## config.mk

```make
export PLATFORM = ihp-sg13g2
export DESIGN_NAME = stepper_cmd_sched_flat
export DESIGN_NICKNAME = d
export VERILOG_FILES = /design/src/rtl/stepper_cmd_sched_pkg.sv /design/src/rtl/stepper_cmd_sched_if.sv /design/src/rtl/stepper_cmd_fifo.sv /design/src/rtl/stepper_cmd_sched.sv /design/src/flat_wrapper.sv
export SDC_FILE = /design/constraint.sdc
export NUM_CORES = 1
export LEC_CHECK = 0
export BUFFER_PORTS_ARGS = -buffer_cell sg13g2_buf_2
export CORE_UTILIZATION = 45
export DETAILED_ROUTE_END_ITERATION = 10
export PLACE_DENSITY = 0.71
export SLEW_MARGIN = 40
export SYNTH_ARGS = -nofsm -noshare
export SYNTH_HDL_FRONTEND = slang
export SYNTH_SLANG_ARGS = --single-unit
```

## constraint.sdc

```tcl
create_clock -name CLK100MHZ -period 1.89 [get_ports CLK100MHZ]
set_input_delay 0.567 -clock CLK100MHZ [delete_from_list [all_inputs] [get_ports CLK100MHZ]]
set_output_delay 0.567 -clock CLK100MHZ [all_outputs]
set_load 0.05 [all_outputs]
```

## src/rtl/stepper_cmd_sched_pkg.sv

```systemverilog
// Shared types and command-word field positions for the stepper command scheduler.
// Latency: none, this file holds only declarations.
// Backpressure: not applicable.
package stepper_pkg;

    // Scheduler FSM states
    typedef enum logic [2:0] {
        ST_IDLE      = 3'd0,
        ST_ISSUE     = 3'd1,
        ST_SETTLE    = 3'd2,
        ST_WAIT_MOVE = 3'd3,
        ST_DWELL     = 3'd4
    } sched_state_e;

    // Command word layout: [31:23] dwell_ms, [22:21] mode, [20:0] target
    localparam int DWELL_MSB  = 31;
    localparam int DWELL_LSB  = 23;
    localparam int MODE_MSB   = 22;
    localparam int MODE_LSB   = 21;
    localparam int TARGET_MSB = 20;

    typedef logic [31:0] cmd_word_t;

endpackage

```

## src/rtl/stepper_cmd_sched_if.sv

```systemverilog
// Command, driver and status signals of the stepper command scheduler.
// Latency: none, wiring only.
// Backpressure: cmd_valid/cmd_ready on the command side; driver side is strobe-only.
interface stepper_cmd_sched_if #(
    parameter int DEPTH = 8
);
    logic [31:0]             cmd_data;
    logic                    cmd_valid;
    logic                    cmd_ready;
    logic                    abort;
    logic                    at_target;
    logic [31:0]             drv_data;
    logic                    drv_new;
    logic                    busy;
    logic                    done;
    logic [$clog2(DEPTH):0]  q_count;

    // Processor/driver side
    modport master (
        output cmd_data, cmd_valid, abort, at_target,
        input  cmd_ready, drv_data, drv_new, busy, done, q_count
    );

    // Scheduler side
    modport slave (
        input  cmd_data, cmd_valid, abort, at_target,
        output cmd_ready, drv_data, drv_new, busy, done, q_count
    );
endinterface

```

## src/rtl/stepper_cmd_fifo.sv

```systemverilog
// Synchronous command FIFO with flush, full/empty flags and occupancy count.
// Latency: a word pushed at cycle N is readable at the head in cycle N+1.
// Backpressure: pushes while full and pops while empty are ignored; flush wins over both.
module stepper_cmd_fifo #(
    parameter int DEPTH = 8,
    parameter int W     = 32
) (
    input  logic                   clk,
    input  logic                   rst_n,
    input  logic                   flush_i,
    input  logic                   wr_en_i,
    input  logic [W-1:0]           wr_data_i,
    input  logic                   rd_en_i,
    output logic [W-1:0]           rd_data_o,
    output logic                   full_o,
    output logic                   empty_o,
    output logic [$clog2(DEPTH):0] count_o
);
    localparam int AW = $clog2(DEPTH);

    logic [W-1:0]  mem_q [DEPTH];
    logic [AW-1:0] wr_ptr_q, wr_ptr_d, rd_ptr_q, rd_ptr_d;
    logic [AW:0]   count_q, count_d;
    logic          do_push, do_pop;

    assign full_o    = (count_q == (AW+1)'(DEPTH));
    assign empty_o   = (count_q == '0);
    assign count_o   = count_q;
    assign rd_data_o = mem_q[rd_ptr_q];
    assign do_push   = wr_en_i && !full_o;
    assign do_pop    = rd_en_i && !empty_o;

    // Next pointers/count; power-of-two depth lets the pointers wrap naturally
    always_comb begin
        wr_ptr_d = wr_ptr_q;
        rd_ptr_d = rd_ptr_q;
        count_d  = count_q;
        if (flush_i) begin
            wr_ptr_d = '0;
            rd_ptr_d = '0;
            count_d  = '0;
        end else begin
            if (do_push) wr_ptr_d = wr_ptr_q + AW'(1);
            if (do_pop)  rd_ptr_d = rd_ptr_q + AW'(1);
            count_d = count_q + {{AW{1'b0}}, do_push} - {{AW{1'b0}}, do_pop};
        end
    end

    // Pointer and count registers
    always_ff @(posedge clk or negedge rst_n) begin
        if (!rst_n) begin
            wr_ptr_q <= '0;
            rd_ptr_q <= '0;
            count_q  <= '0;
        end else begin
            wr_ptr_q <= wr_ptr_d;
            rd_ptr_q <= rd_ptr_d;
            count_q  <= count_d;
        end
    end

    // Storage array, written only on an accepted push that is not being flushed
    always_ff @(posedge clk) begin
        if (do_push && !flush_i) mem_q[wr_ptr_q] <= wr_data_i;
    end
endmodule

```

## src/rtl/stepper_cmd_sched.sv

```systemverilog
// Queues motion commands and issues them one at a time to the stepper driver; optional dwell under STEPPER_SCHED_DWELL_EN.
// Latency: push into empty idle queue at N gives drv_new at N+2; done SETTLE_CYCLES+1 cycles after issue on immediate arrival.
// Backpressure: cmd_ready drops when the queue is full or abort is high; abort flushes the queue and returns to IDLE.
module stepper_cmd_sched
    import stepper_pkg::*;
#(
    parameter int DEPTH         = 8,
    parameter int TICKS_PER_MS  = 100000,
    parameter int SETTLE_CYCLES = 4
) (
    input  logic               CLK100MHZ,
    input  logic               resetn,
    stepper_cmd_sched_if.slave bus
);
    localparam int CW = $clog2(DEPTH) + 1;
    localparam int SW = $clog2(SETTLE_CYCLES);

    sched_state_e  state_q, state_d;
    logic [SW-1:0] settle_q, settle_d;
    cmd_word_t     last_q, last_d, head;
    logic          fifo_full, fifo_empty, pop, cmd_ready, drv_new, done;
    logic [CW-1:0] fifo_count;
`ifdef STEPPER_SCHED_DWELL_EN
    localparam int TW = $clog2(TICKS_PER_MS);
    logic [TW-1:0] tick_q, tick_d;
    logic [8:0]    ms_q, ms_d, dwell_q, dwell_d;
`endif

    // Abort blocks new writes so a flush never races with a push
    assign cmd_ready     = !fifo_full && !bus.abort;
    assign bus.cmd_ready = cmd_ready;
    assign bus.drv_new   = drv_new;
    assign bus.drv_data  = drv_new ? head : last_q;
    assign bus.busy      = (state_q != ST_IDLE) || !fifo_empty;
    assign bus.done      = done;
    assign bus.q_count   = fifo_count;

    stepper_cmd_fifo #(
        .DEPTH (DEPTH),
        .W     (32)
    ) u_fifo (
        .clk       (CLK100MHZ),
        .rst_n     (resetn),
        .flush_i   (bus.abort),
        .wr_en_i   (bus.cmd_valid && cmd_ready),
        .wr_data_i (bus.cmd_data),
        .rd_en_i   (pop),
        .rd_data_o (head),
        .full_o    (fifo_full),
        .empty_o   (fifo_empty),
        .count_o   (fifo_count)
    );

    // Next state, counters and strobes; abort overrides everything last
    always_comb begin
        state_d  = state_q;
        settle_d = settle_q;
        last_d   = last_q;
        pop      = 1'b0;
        drv_new  = 1'b0;
        done     = 1'b0;
`ifdef STEPPER_SCHED_DWELL_EN
        tick_d   = tick_q;
        ms_d     = ms_q;
        dwell_d  = dwell_q;
`endif
        case (state_q)
            ST_IDLE: begin
                if (!fifo_empty) state_d = ST_ISSUE;
            end
            ST_ISSUE: begin
                drv_new  = 1'b1;
                pop      = 1'b1;
                last_d   = head;
                settle_d = SW'(SETTLE_CYCLES - 1);
                state_d  = ST_SETTLE;
`ifdef STEPPER_SCHED_DWELL_EN
                dwell_d  = head[DWELL_MSB:DWELL_LSB];
`endif
            end
            ST_SETTLE: begin
                // Driver's moving flag is registered, so at_target is stale right after issue
                if (settle_q == '0) state_d  = ST_WAIT_MOVE;
                else                settle_d = settle_q - SW'(1);
            end
            ST_WAIT_MOVE: begin
                if (bus.at_target) begin
`ifdef STEPPER_SCHED_DWELL_EN
                    if (dwell_q == '0) begin
                        done    = 1'b1;
                        state_d = ST_IDLE;
                    end else begin
                        tick_d  = '0;
                        ms_d    = '0;
                        state_d = ST_DWELL;
                    end
`else
                    done    = 1'b1;
                    state_d = ST_IDLE;
`endif
                end
            end
`ifdef STEPPER_SCHED_DWELL_EN
            ST_DWELL: begin
                // Finish on the tick wrap that completes the last millisecond
                if (tick_q == TW'(TICKS_PER_MS - 1)) begin
                    tick_d = '0;
                    ms_d   = ms_q + 9'd1;
                    if ((ms_q + 9'd1) == dwell_q) begin
                        done    = 1'b1;
                        state_d = ST_IDLE;
                    end
                end else begin
                    tick_d = tick_q + TW'(1);
                end
            end
`endif
            default: state_d = ST_IDLE;
        endcase

        // Cancel any issue or completion in the abort cycle; an issued move keeps running in the driver
        if (bus.abort) begin
            state_d = ST_IDLE;
            pop     = 1'b0;
            drv_new = 1'b0;
            done    = 1'b0;
            last_d  = last_q;
        end
    end

    // State, settle counter and last issued word
    always_ff @(posedge CLK100MHZ or negedge resetn) begin
        if (!resetn) begin
            state_q  <= ST_IDLE;
            settle_q <= '0;
            last_q   <= '0;
        end else begin
            state_q  <= state_d;
            settle_q <= settle_d;
            last_q   <= last_d;
        end
    end

`ifdef STEPPER_SCHED_DWELL_EN
    // Dwell counters
    always_ff @(posedge CLK100MHZ or negedge resetn) begin
        if (!resetn) begin
            tick_q  <= '0;
            ms_q    <= '0;
            dwell_q <= '0;
        end else begin
            tick_q  <= tick_d;
            ms_q    <= ms_d;
            dwell_q <= dwell_d;
        end
    end
`endif
endmodule
```

## src/flat_wrapper.sv

```systemverilog
// flat-port wrapper written by rule: the top's interface ports become plain ports
module stepper_cmd_sched_flat import stepper_pkg::*;
#(
    parameter int DEPTH         = 8,
    parameter int TICKS_PER_MS  = 100000,
    parameter int SETTLE_CYCLES = 4
)
  (CLK100MHZ, resetn, bus_cmd_data, bus_cmd_valid, bus_abort, bus_at_target, bus_cmd_ready, bus_drv_data, bus_drv_new, bus_busy, bus_done, bus_q_count);
  stepper_cmd_sched_if #(.DEPTH(DEPTH)) bus_i ();
  input  logic CLK100MHZ;
  input  logic resetn;
  input wire logic [$bits(bus_i.cmd_data)-1:0] bus_cmd_data;
  input wire logic [$bits(bus_i.cmd_valid)-1:0] bus_cmd_valid;
  input wire logic [$bits(bus_i.abort)-1:0] bus_abort;
  input wire logic [$bits(bus_i.at_target)-1:0] bus_at_target;
  output wire logic [$bits(bus_i.cmd_ready)-1:0] bus_cmd_ready;
  output wire logic [$bits(bus_i.drv_data)-1:0] bus_drv_data;
  output wire logic [$bits(bus_i.drv_new)-1:0] bus_drv_new;
  output wire logic [$bits(bus_i.busy)-1:0] bus_busy;
  output wire logic [$bits(bus_i.done)-1:0] bus_done;
  output wire logic [$bits(bus_i.q_count)-1:0] bus_q_count;
  assign bus_i.cmd_data = bus_cmd_data;
  assign bus_i.cmd_valid = bus_cmd_valid;
  assign bus_i.abort = bus_abort;
  assign bus_i.at_target = bus_at_target;
  assign bus_cmd_ready = bus_i.cmd_ready;
  assign bus_drv_data = bus_i.drv_data;
  assign bus_drv_new = bus_i.drv_new;
  assign bus_busy = bus_i.busy;
  assign bus_done = bus_i.done;
  assign bus_q_count = bus_i.q_count;
  stepper_cmd_sched #(.DEPTH(DEPTH), .TICKS_PER_MS(TICKS_PER_MS), .SETTLE_CYCLES(SETTLE_CYCLES)) u_core (.CLK100MHZ(CLK100MHZ), .resetn(resetn), .bus(bus_i));
endmodule
```

==> flow_summary.toml, run 1 <==
[flow_run]
drv_cap = 0

[route]
drt_first_iter_violations = 275
drc = 0
drt-pass1-iter-count = 4
wl_per_cell_um = 31.7
via_per_inst = 5.82
via_count = 7848
antenna_left = 0
wl_mm = 42.7

[clock_tree]
clk_latency_ns = 0.31
cts_tree = "built"
clock_sinks = 302
clockBufferDepth = 3
root_buffer = "buf_8"
htreeDepth = 3
cts_hold_buffers = 0
path_clk_slew_ns = 0.03
cts_made_buffers = 47

[placement]
place_area_um2 = 28600
gp_congestion = 0.466
dp_worst_setup_slack_ns = -0.0673
place_hpwl_mm = 30.6
io_buffers = 76

[logic_synthesis]
synth_area_um2 = 25500
synth.avg_cell_area_um2 = 27.3
synth-seq-area-share_pct = 58.0
yosys_most_used_dff = "dfrbpq_1"
netlist_top_cells_area = "dfrbpq_1 58%, mux2_1 30%, mux4_1 4.8%"
ys_types = 31
synth_common_cells = "418 x mux2_1, 302 x dfrbpq_1, 54 x buf_1"
yosysTopAreaCell = "dfrbpq_1"
syn-instance-count = 934
synth_top_area_share_pct = 58.0
yosys.cell_count.top_type = "mux2_1"
synth_warnings = 1
ys_ff_latch = 302

[timing]
hold-worst-slack_ns = 0.314
skew_ns = 0.00714
setup_ws_ns = -0.120
setup_viol = 32
fin_crit_sh_pct = 106
finalMaxSlewViolations = 0
drv_fanout = 0
worst_slew_pin_slew_ns = 0.301
hold_viol = 0
fmax_mhz = 497
relSlewSlack_pct = 88.0
rsz0062_at_grt = "true"
min_period_ns = 2.01
finalSetupTns_ns = -2.20

[worst_setup_path]
path_class = "reg2out"
worst-path-max-fanout = 8
cp-end-kind = "output port"
cp_data_required_time_ns = 1.32
critical_path_arrival_ns = 1.44
reg2reg_depth = 7
cp-start-kind = "register"

[final_layout]
nFillCells = 2673
register_area_um2 = 14800
layout-drive-gt1-share_pct = 18.8
fin_util_pct = 57.0
multiInputGateArea_um2 = 9680
design_area_um2 = 31800
nets = 1385
syn_to_final_growth_pct = 24.6
n_antenna_cell = 0

[die]
core_region_area_um2 = 55700
die_area_um2 = 74500
die_x_um = 273
initial_core_util_pct = 45.8
die_height_um = 273
io_pins = 77
num_tap_cells = 0
rows = 62

[power_and_ir_drop]
ir_drop_v = 0.00575
p_int_uw = 15000
p_per_area_nw_per_um2 = 581
power.switching_uw = 3440
swShare_pct = 18.6
p_comb_share_pct = 15.7
power_leakage_uw = 1.77
p_clk_share_pct = 28.6
seqPwrFrac_pct = 55.7

[grt]
grt_start_max_net_pins = 9
grt_pass1_vias = 8807
grt_pass1_wl_mm = 64.9
grt_antenna_before_repair = 0
grt_use_total_pct = 7.50
grt_overflow = 0

[run_status]
status = "finished with violations"
violations = "negative setup slack"

[worst_hold_path]
whs_path_depth = 1
hold_path.class = "reg2reg"
[cells by family (layout without fill, tap and decap cells)]
| group | count (synthesis) | count (layout) | synth area share [%] |
|---|---|---|---|
| compound gates | 21 | 21 | 0.790 |
| xor+xnor | 4 | 4 | 0.228 |
| buf+inv | 102 | 262 | 4.16 |
| flops | 302 | 302 | 58.0 |
| mux | 450 | 450 | 34.5 |
| other cells | 1 | 256 | 0.0285 |
| simple gates | 54 | 54 | 2.20 |
[state kept, by name, summed over array words and instances, names as in the netlist]
signal	cells
u_core.u_fifo.count_o	4
u_core.u_fifo.rd_ptr_q	3
u_core.last_q	32
u_core.u_fifo.mem_q	256
u_core.settle_q	2
u_core.state_q	2
u_core.u_fifo.wr_ptr_q	3
[through the flow]
step | instances | power (uW)
3_3_place_gp | 1282 | 12700
2_1_floorplan | 1189 | 12100
6_report | 1349 | 18400
5_1_grt | 1349 | 19000
3_5_place_dp | 1282 | 12800
4_1_cts | 1341 | 18500
[per-layer routing]
layer / vias up / wire length (um) / GRT usage (%)
Metal5: - / 0 / 0
Metal3: 36 / 19500 / 12.6
Metal1: 4223 / - / -
Metal4: 0 / 105 / 0
Metal2: 3589 / 23100 / 17.9
[worst max-delay path, stage by stage (launching register included)]
cell	delay, ns
dfrbpq_2	0.25
buf_16	0.12
buf_16	0.08
mux2_1	0.16
mux4_1	0.26
mux2_2	0.17
buf_8	0.10
[worst paths after layout]
check | start | end | slack [ns]
max reg2reg | u_core.u_fifo.count_o[0] | u_core.u_fifo.mem_q[6][9] | 0.35
max | u_core.u_fifo.rd_ptr_q[2] | bus_drv_data[10] | -0.12
max in group asynchronous | resetn | u_core.last_q[31] | 0.92
min reg2reg | u_core.u_fifo.mem_q[1][24] | u_core.u_fifo.mem_q[1][24] | 0.31
min in group asynchronous | resetn | u_core.last_q[3] | 0.55
min | u_core.u_fifo.mem_q[1][24] | u_core.u_fifo.mem_q[1][24] | 0.31
[area by class of cell]
class                      instances  share of cell area [%]
clock inverter                     1                  0.0229
multi-input combinational        529                    30.5
inverter                           6                   0.120
tie                              256                    5.85
sequential                       302                    46.6
clock buffer                      49                    6.38
timing repair buffer             206                    10.6
[power groups by stage]
stage               Combinational [uW]  Clock [uW]  Sequential (uW)
floorplan                         1890           0            10200
global placement                  2390           0            10300
detailed placement                2430           0            10300
CTS                               2920        5330            10300
global route                      3090        5550            10300
finish                            2900        5280            10300
[cells in the final DEF (no fill, tap or decap), types with 2 or more instances in the layout]
| master | n |
|---|---|
| buf_16 | 55 |
| nand4_1 | 4 |
| mux2_1 | 389 |
| nand3_1 | 2 |
| buf_2 | 62 |
| nor2b_1 | 4 |
| buf_1 | 40 |
| dfrbpq_1 | 301 |
| a21oi_1 | 8 |
| nor2_1 | 14 |
| mux4_1 | 32 |
| nand2_1 | 5 |
| tiehi | 256 |
| nor4_1 | 2 |
| buf_4 | 31 |
| and3_1 | 4 |
| nor3_1 | 4 |
| buf_8 | 67 |
| nor4_2 | 5 |
| nand2b_1 | 5 |
| inv_1 | 5 |
| mux2_2 | 29 |
| o21ai_1 | 10 |
| xnor2_1 | 4 |
[repair_timing]
action,in CTS,in global routing
setup buffers,9,8
gates resized for setup,102,11
setup endpoints to repair,32,32
pin swaps,0,0
hold endpoints to repair,0,0
Power figures use the tool's default switching activity.
==> run 2: changes to the inputs <==
- CORE_MARGIN: unset -> 20
- GPL_ROUTABILITY_DRIVEN: unset -> 0
- SKIP_LAST_GASP: unset -> 1
==> flow_summary.toml, run 2 (synthesis results as in run 1) <==
[timing]
setup_ws_ns = -0.102
finalMaxSlewViolations = 0
min_period_ns = 1.99
drv_fanout = 0
rsz0062_at_grt = "true"
fin_crit_sh_pct = 105
relSlewSlack_pct = 90.3
worst_slew_pin_slew_ns = 0.242
fmax_mhz = 502
hold_viol = 0
setup_viol = 30
skew_ns = 0.0117

[worst_setup_path]
crit_path_frequent_cell = "buf_8"
cp-end-kind = "output port"
reg2reg_from = "u_core.u_fifo.count_o[0]"
path_class = "reg2out"
cp_data_required_time_ns = 1.32
path_cells = "buf_8 > buf_8 > mux2_1 > mux4_1 > mux2_1 > buf_8"
worst-path-max-fanout = 8
cp-start-kind = "register"
critPathTopFamily = "multiplexers"
slowest_delay_ns = 0.25
reg2reg_depth = 7
r2r_setup_slack_ns = 0.40
path_buf_inv = 3
critical_path_arrival_ns = 1.42
r2r_end = "u_core.u_fifo.mem_q[5][28]"
cp_slowest_cell = "mux4_1"

[route]
wl_metal3_mm = 19.3
via_count = 7852
antenna_left = 0
drt_first_iter_violations = 314
drc = 0
wl_per_cell_um = 30.9
drt-pass1-iter-count = 4
wl_mm = 42.1
wl_metal4_um = 111
via_per_inst = 5.77
wl_metal2_mm = 22.6

[clock_tree]
path_clk_slew_ns = 0.02
clk_latency_ns = 0.31
clock_sinks = 302
clockBufferDepth = 3
htreeDepth = 3
cts_tree = "built"
cts_made_buffers = 47
root_buffer = "buf_8"

[die]
rows = 62
core_region_area_um2 = 55700
io_pins = 77
die_area_um2 = 77300
initial_core_util_pct = 45.8
die_x_um = 278
num_tap_cells = 0
die_height_um = 278

[worst_hold_path]
hold_start = "u_core.u_fifo.mem_q[0][16]"
whs_path_depth = 1
min_to = "u_core.u_fifo.mem_q[0][16]"
hold_path.class = "reg2reg"

[final_layout]
final_common_cell = "mux2_1"
nets = 1398
nFillCells = 2657
syn_to_final_growth_pct = 25.3
layout-drive-gt1-share_pct = 18.9
top_register = "u_core.u_fifo.mem_q"
mostFrequentLayoutCells = "389 x mux2_1, 299 x dfrbpq_1, 256 x tiehi, 69 x buf_2, 68 x buf_8"
fin_util_pct = 57.3
largest_reg_flops = 256
n_antenna_cell = 0

[grt]
grt_antenna_before_repair = 0
use_metal2_pct = 17.0
busiest_layer = "Metal2"
grt_pass1_wl_mm = 64.1
grt_overflow = 0
grtUsagemetal3_pct = 12.0
grt_use_total_pct = 7.13
grt_start_max_net_pins = 9
grt_use_metal4_pct = 0
grt_pass1_vias = 8748

[power_and_ir_drop]
ir_drop_v = 0.00621
p_clk_share_pct = 28.5
power.switching_uw = 3410
finalPower_uw = 18400
p_int_uw = 15000
p_comb_share_pct = 15.7
p_per_area_nw_per_um2 = 577
power_leakage_uw = 1.77
seqPwrFrac_pct = 55.8
swShare_pct = 18.5

[run_status]
violations = "negative setup slack"
status = "finished with violations"

[placement]
io_buffers = 76
place_hpwl_mm = 30.1

[flow_run]
drv_cap = 0
run 2: changes by cell type in the layout (fill, tap and decap cells not counted):
cell	delta
inv_2	+1
dfrbpq_2	+2
buf_1	+12
buf_2	+7
inv_1	-1
buf_8	+1
dfrbpq_1	-2
buf_16	+3
buf_4	-10
run 2: repair_timing:
action | 4_1_cts | 5_1_grt
setup buffers | 9 | 20
pin swaps | 0 | 0
resized for setup | 102 | 29
hold buffers | 0 | 0
setup endpoints to repair | 32 | 32
cloned | 0 | 0
run 2: layout make-up:
type	instances	area, um^2	area share (%)
repair buffers	219	3520	11.0
multi-input cells	529	9680	30.3
inverters	6	39.9	0.125
clock buffers	49	2030	6.35
flip-flops and latches	302	14800	46.4
tie cells	256	1860	5.82
clock inverters	1	7.26	0.0227
run 2: worst max path at each step:
stage / to / startpoint / cells after the start / slack [ns]
6_report: bus_drv_data[12] / u_core.u_fifo.rd_ptr_q[1] / 6 / -0.10
4_1_cts: bus_drv_data[27] / u_core.u_fifo.rd_ptr_q[1] / 6 / -0.14
3_5_place_dp: bus_drv_data[6] / bus_abort / 8 / -0.06
2_1_floorplan: bus_drv_data[11] / bus_abort / 6 / 0.02
3_3_place_gp: bus_drv_data[9] / bus_abort / 8 / -0.06
5_1_grt: bus_drv_data[12] / u_core.u_fifo.rd_ptr_q[1] / 6 / -0.21
run 2: metrics by stage:
step	cell area (um^2)	cells	setup slack (ns)	setup TNS (ns)	hold WS [ns]
after floorplan	27400	1189	0.0212	0	0.295
after global placement	28500	1284	-0.0583	-0.979	0.308
after detailed placement	28500	1284	-0.0607	-0.875	0.309
after CTS	31500	1343	-0.143	-3.21	0.317
after global routing	31900	1362	-0.210	-4.95	0.322
final	31900	1362	-0.102	-1.84	0.313
run 2: power groups by stage:
stage	clock, uW	combinational (uW)	sequential (uW)
3_3_place_gp	0	2390	10300
4_1_cts	5300	2810	10300
6_report	5250	2890	10300
3_5_place_dp	0	2420	10300
5_1_grt	5520	3070	10300
2_1_floorplan	0	1890	10200
run 2: worst reg2reg max path: stages, from the launching register on:
cell	delay [ns]
dfrbpq_1	0.21
buf_1	0.15
or2_2	0.13
o21ai_1	0.07
buf_2	0.13
nor4_2	0.21
buf_1	0.26
mux2_1	0.22
run 2: per-layer routing:
metal,share of wire (%),vias up
Metal3,46,30
Metal2,54,3577
Metal5,0,-
Metal1,-,4245
Metal4,0.26,0
==> run 3: changes to the inputs <==
- ABC_AREA: unset -> 1
==> flow_summary.toml, run 3 <==
[grt]
grt_use_total_pct = 8.40
grt_antenna_before_repair = 0
grt_pass1_wl_mm = 77.5
grt_pass1_vias = 11900
grt_start_max_net_pins = 9
grt_overflow = 0

[final_layout]
largest_reg_flops = 256
fin_util_pct = 59.9
nFillCells = 2779
syn_to_final_growth_pct = 30.2
n_antenna_cell = 0
final_common_cell = "dfrbpq_1"
mostFrequentLayoutCells = "298 x dfrbpq_1, 283 x o21ai_1, 276 x nand2_1, 256 x tiehi, 131 x nand3_1"
top_register = "u_core.u_fifo.mem_q"
nets = 2076
fin_cells = 2040
layout-drive-gt1-share_pct = 14.6

[logic_synthesis]
yosys.cell_count.top_type = "dfrbpq_1"
syn-instance-count = 1495
ys_ff_latch = 302
synth.avg_cell_area_um2 = 16.7
synth_warnings = 1
netlist_top_cells_area = "dfrbpq_1 59%, o21ai_1 10%, nand2_1 8.1%"
synth-seq-area-share_pct = 59.4
synth_common_cells = "302 x dfrbpq_1, 283 x o21ai_1, 277 x nand2_1"
ys_types = 26
synth_area_um2 = 24900
yosys_most_used_dff = "dfrbpq_1"
synth_top_area_share_pct = 59.4
yosysTopAreaCell = "dfrbpq_1"

[power_and_ir_drop]
p_per_area_nw_per_um2 = 647
p_comb_share_pct = 22.1
power.switching_uw = 4820
ir_drop_v = 0.0126
power_leakage_uw = 1.59
p_int_uw = 16200
p_clk_share_pct = 25.1
finalPower_uw = 21000
swShare_pct = 22.9
seqPwrFrac_pct = 52.8

[route]
antenna_left = 0
wl_per_cell_um = 24.4
drt_first_iter_violations = 601
wl_mm = 49.7
via_count = 11400
via_per_inst = 5.59
drt-pass1-iter-count = 4
drc = 0

[die]
die_x_um = 275
io_pins = 77
initial_core_util_pct = 46.0
num_tap_cells = 0
die_height_um = 275
core_region_area_um2 = 54100
die_area_um2 = 75800
rows = 61

[worst_setup_path]
crit_path_frequent_cell = "o21ai_1"
path_cells = "buf_8 > buf_8 > o21ai_1 > a21oi_1 > a221oi_1 > nor2_2 > o21ai_1 > o21ai_1 > buf_4"
worst-path-max-fanout = 6
cp_data_required_time_ns = 1.32
cp_slowest_cell = "dfrbpq_2"
slowest_delay_ns = 0.23
critical_path_arrival_ns = 1.50
path_class = "reg2out"
critPathTopFamily = "compound AO/OA/AOI/OAI gates"
path_buf_inv = 3
cp-end-kind = "output port"
cp-start-kind = "register"

[flow_run]
drv_cap = 0

[clock_tree]
htreeDepth = 3
clock_sinks = 302
clk_latency_ns = 0.31
path_clk_slew_ns = 0.03
clockBufferDepth = 3
root_buffer = "buf_8"
cts_made_buffers = 47
cts_hold_buffers = 0
cts_tree = "built"

[run_status]
violations = "negative setup slack"
status = "finished with violations"

[placement]
place_hpwl_mm = 35.7
io_buffers = 76
dpl.cell_count = 1925

[timing]
setup_viol = 34
hold-worst-slack_ns = 0.284
relSlewSlack_pct = 89.6
drv_fanout = 0
hold_viol = 0
fin_crit_sh_pct = 109
finalMaxSlewViolations = 0
worst_slew_pin_slew_ns = 0.262
skew_ns = 0.00682
setup_ws_ns = -0.179
min_period_ns = 2.07
rsz0062_at_grt = "true"
fmax_mhz = 483

[worst_hold_path]
hold_path.class = "reg2reg"
## run 3: cell count changes after synthesis, moves of 82 or more
| cell | delta |
|---|---|
| a21oi_1 | +82 |
| mux2_1 | -418 |
| nand2_1 | +272 |
| nand2b_1 | +102 |
| nand3_1 | +129 |
| o21ai_1 | +273 |
## run 3: path summary, 6_finish.rpt
kind | cells after the start | slack, ns | to | from
setup reg to reg | 24 | -0.11 | u_core.last_q[12] | u_core.u_fifo.rd_ptr_q[0]
setup / recovery | 9 | -0.18 | bus_drv_data[1] | u_core.u_fifo.rd_ptr_q[0]
min in group asynchronous | 1 | 0.50 | u_core.last_q[6] | resetn
max in group asynchronous | 3 | 0.96 | u_core.last_q[14] | resetn
hold reg to reg | 2 | 0.28 | u_core.u_fifo.mem_q[4][18] | u_core.u_fifo.mem_q[4][18]
hold / removal | 2 | 0.28 | u_core.u_fifo.mem_q[4][18] | u_core.u_fifo.mem_q[4][18]
## run 3: logic make-up (layout without fill, tap and decap cells)
family	after synthesis	count (layout)	synth area share, %
other	1	256	0.0291
buffers and inverters	193	483	5.99
and+or+nand+nor	590	590	19.2
AOI/OAI and AO/OA	405	405	15.2
xor gates and xnor gates	4	4	0.233
DFF	302	302	59.4
## run 3: final cells by class
class	count	area (um^2)	share of cell area, %
tie cells	256	1860	5.73
flip-flops and latches	302	14800	45.7
inverters	84	490	1.51
repair buffers	349	4580	14.1
clock buffers	49	2030	6.25
multi-input cells	999	8660	26.7
clock inverters	1	7.26	0.0224
## run 3: timing repair
item,CTS,global route
resized for setup,117,38
pin swaps,43,38
setup endpoints to repair,32,35
setup buffers,48,30
## run 3: metrics by stage
step / setup slack, ns / TNS (ns) / area (um^2)
floorplan: 0.00111 / 0 / 26800
global placement: -0.0198 / -0.0198 / 28700
detailed placement: -0.129 / -0.755 / 28700
CTS: -0.155 / -3.76 / 31900
global route: -0.274 / -7.58 / 32400
finish: -0.179 / -3.35 / 32400
## run 3: layer usage
metal   up-vias  track usage, %  wire (um)
Metal1     6060               -          -
Metal2     5155            20.4      26800
Metal3      181            13.8      22000
Metal4        0          0.0789        960
Metal5        -               0          0
## run 3: power by group through the flow
stage          combinational [uW]  sequential (uW)  clock, uW
2_1_floorplan                2640            11000          0
3_3_place_gp                 3660            11100          0
3_5_place_dp                 3720            11100          0
4_1_cts                      4250            11100       5300
5_1_grt                      5090            11200       5530
6_report                     4640            11100       5270
## run 3: worst register-to-register path, delay by kind of cell, from the launching register on
kind                   cells  stage delay, ns
buffers and inverters     19            1.30
AOI/OAI and AO/OA          1            0.07
and+or+nand+nor            4            0.28
DFF                        1            0.25
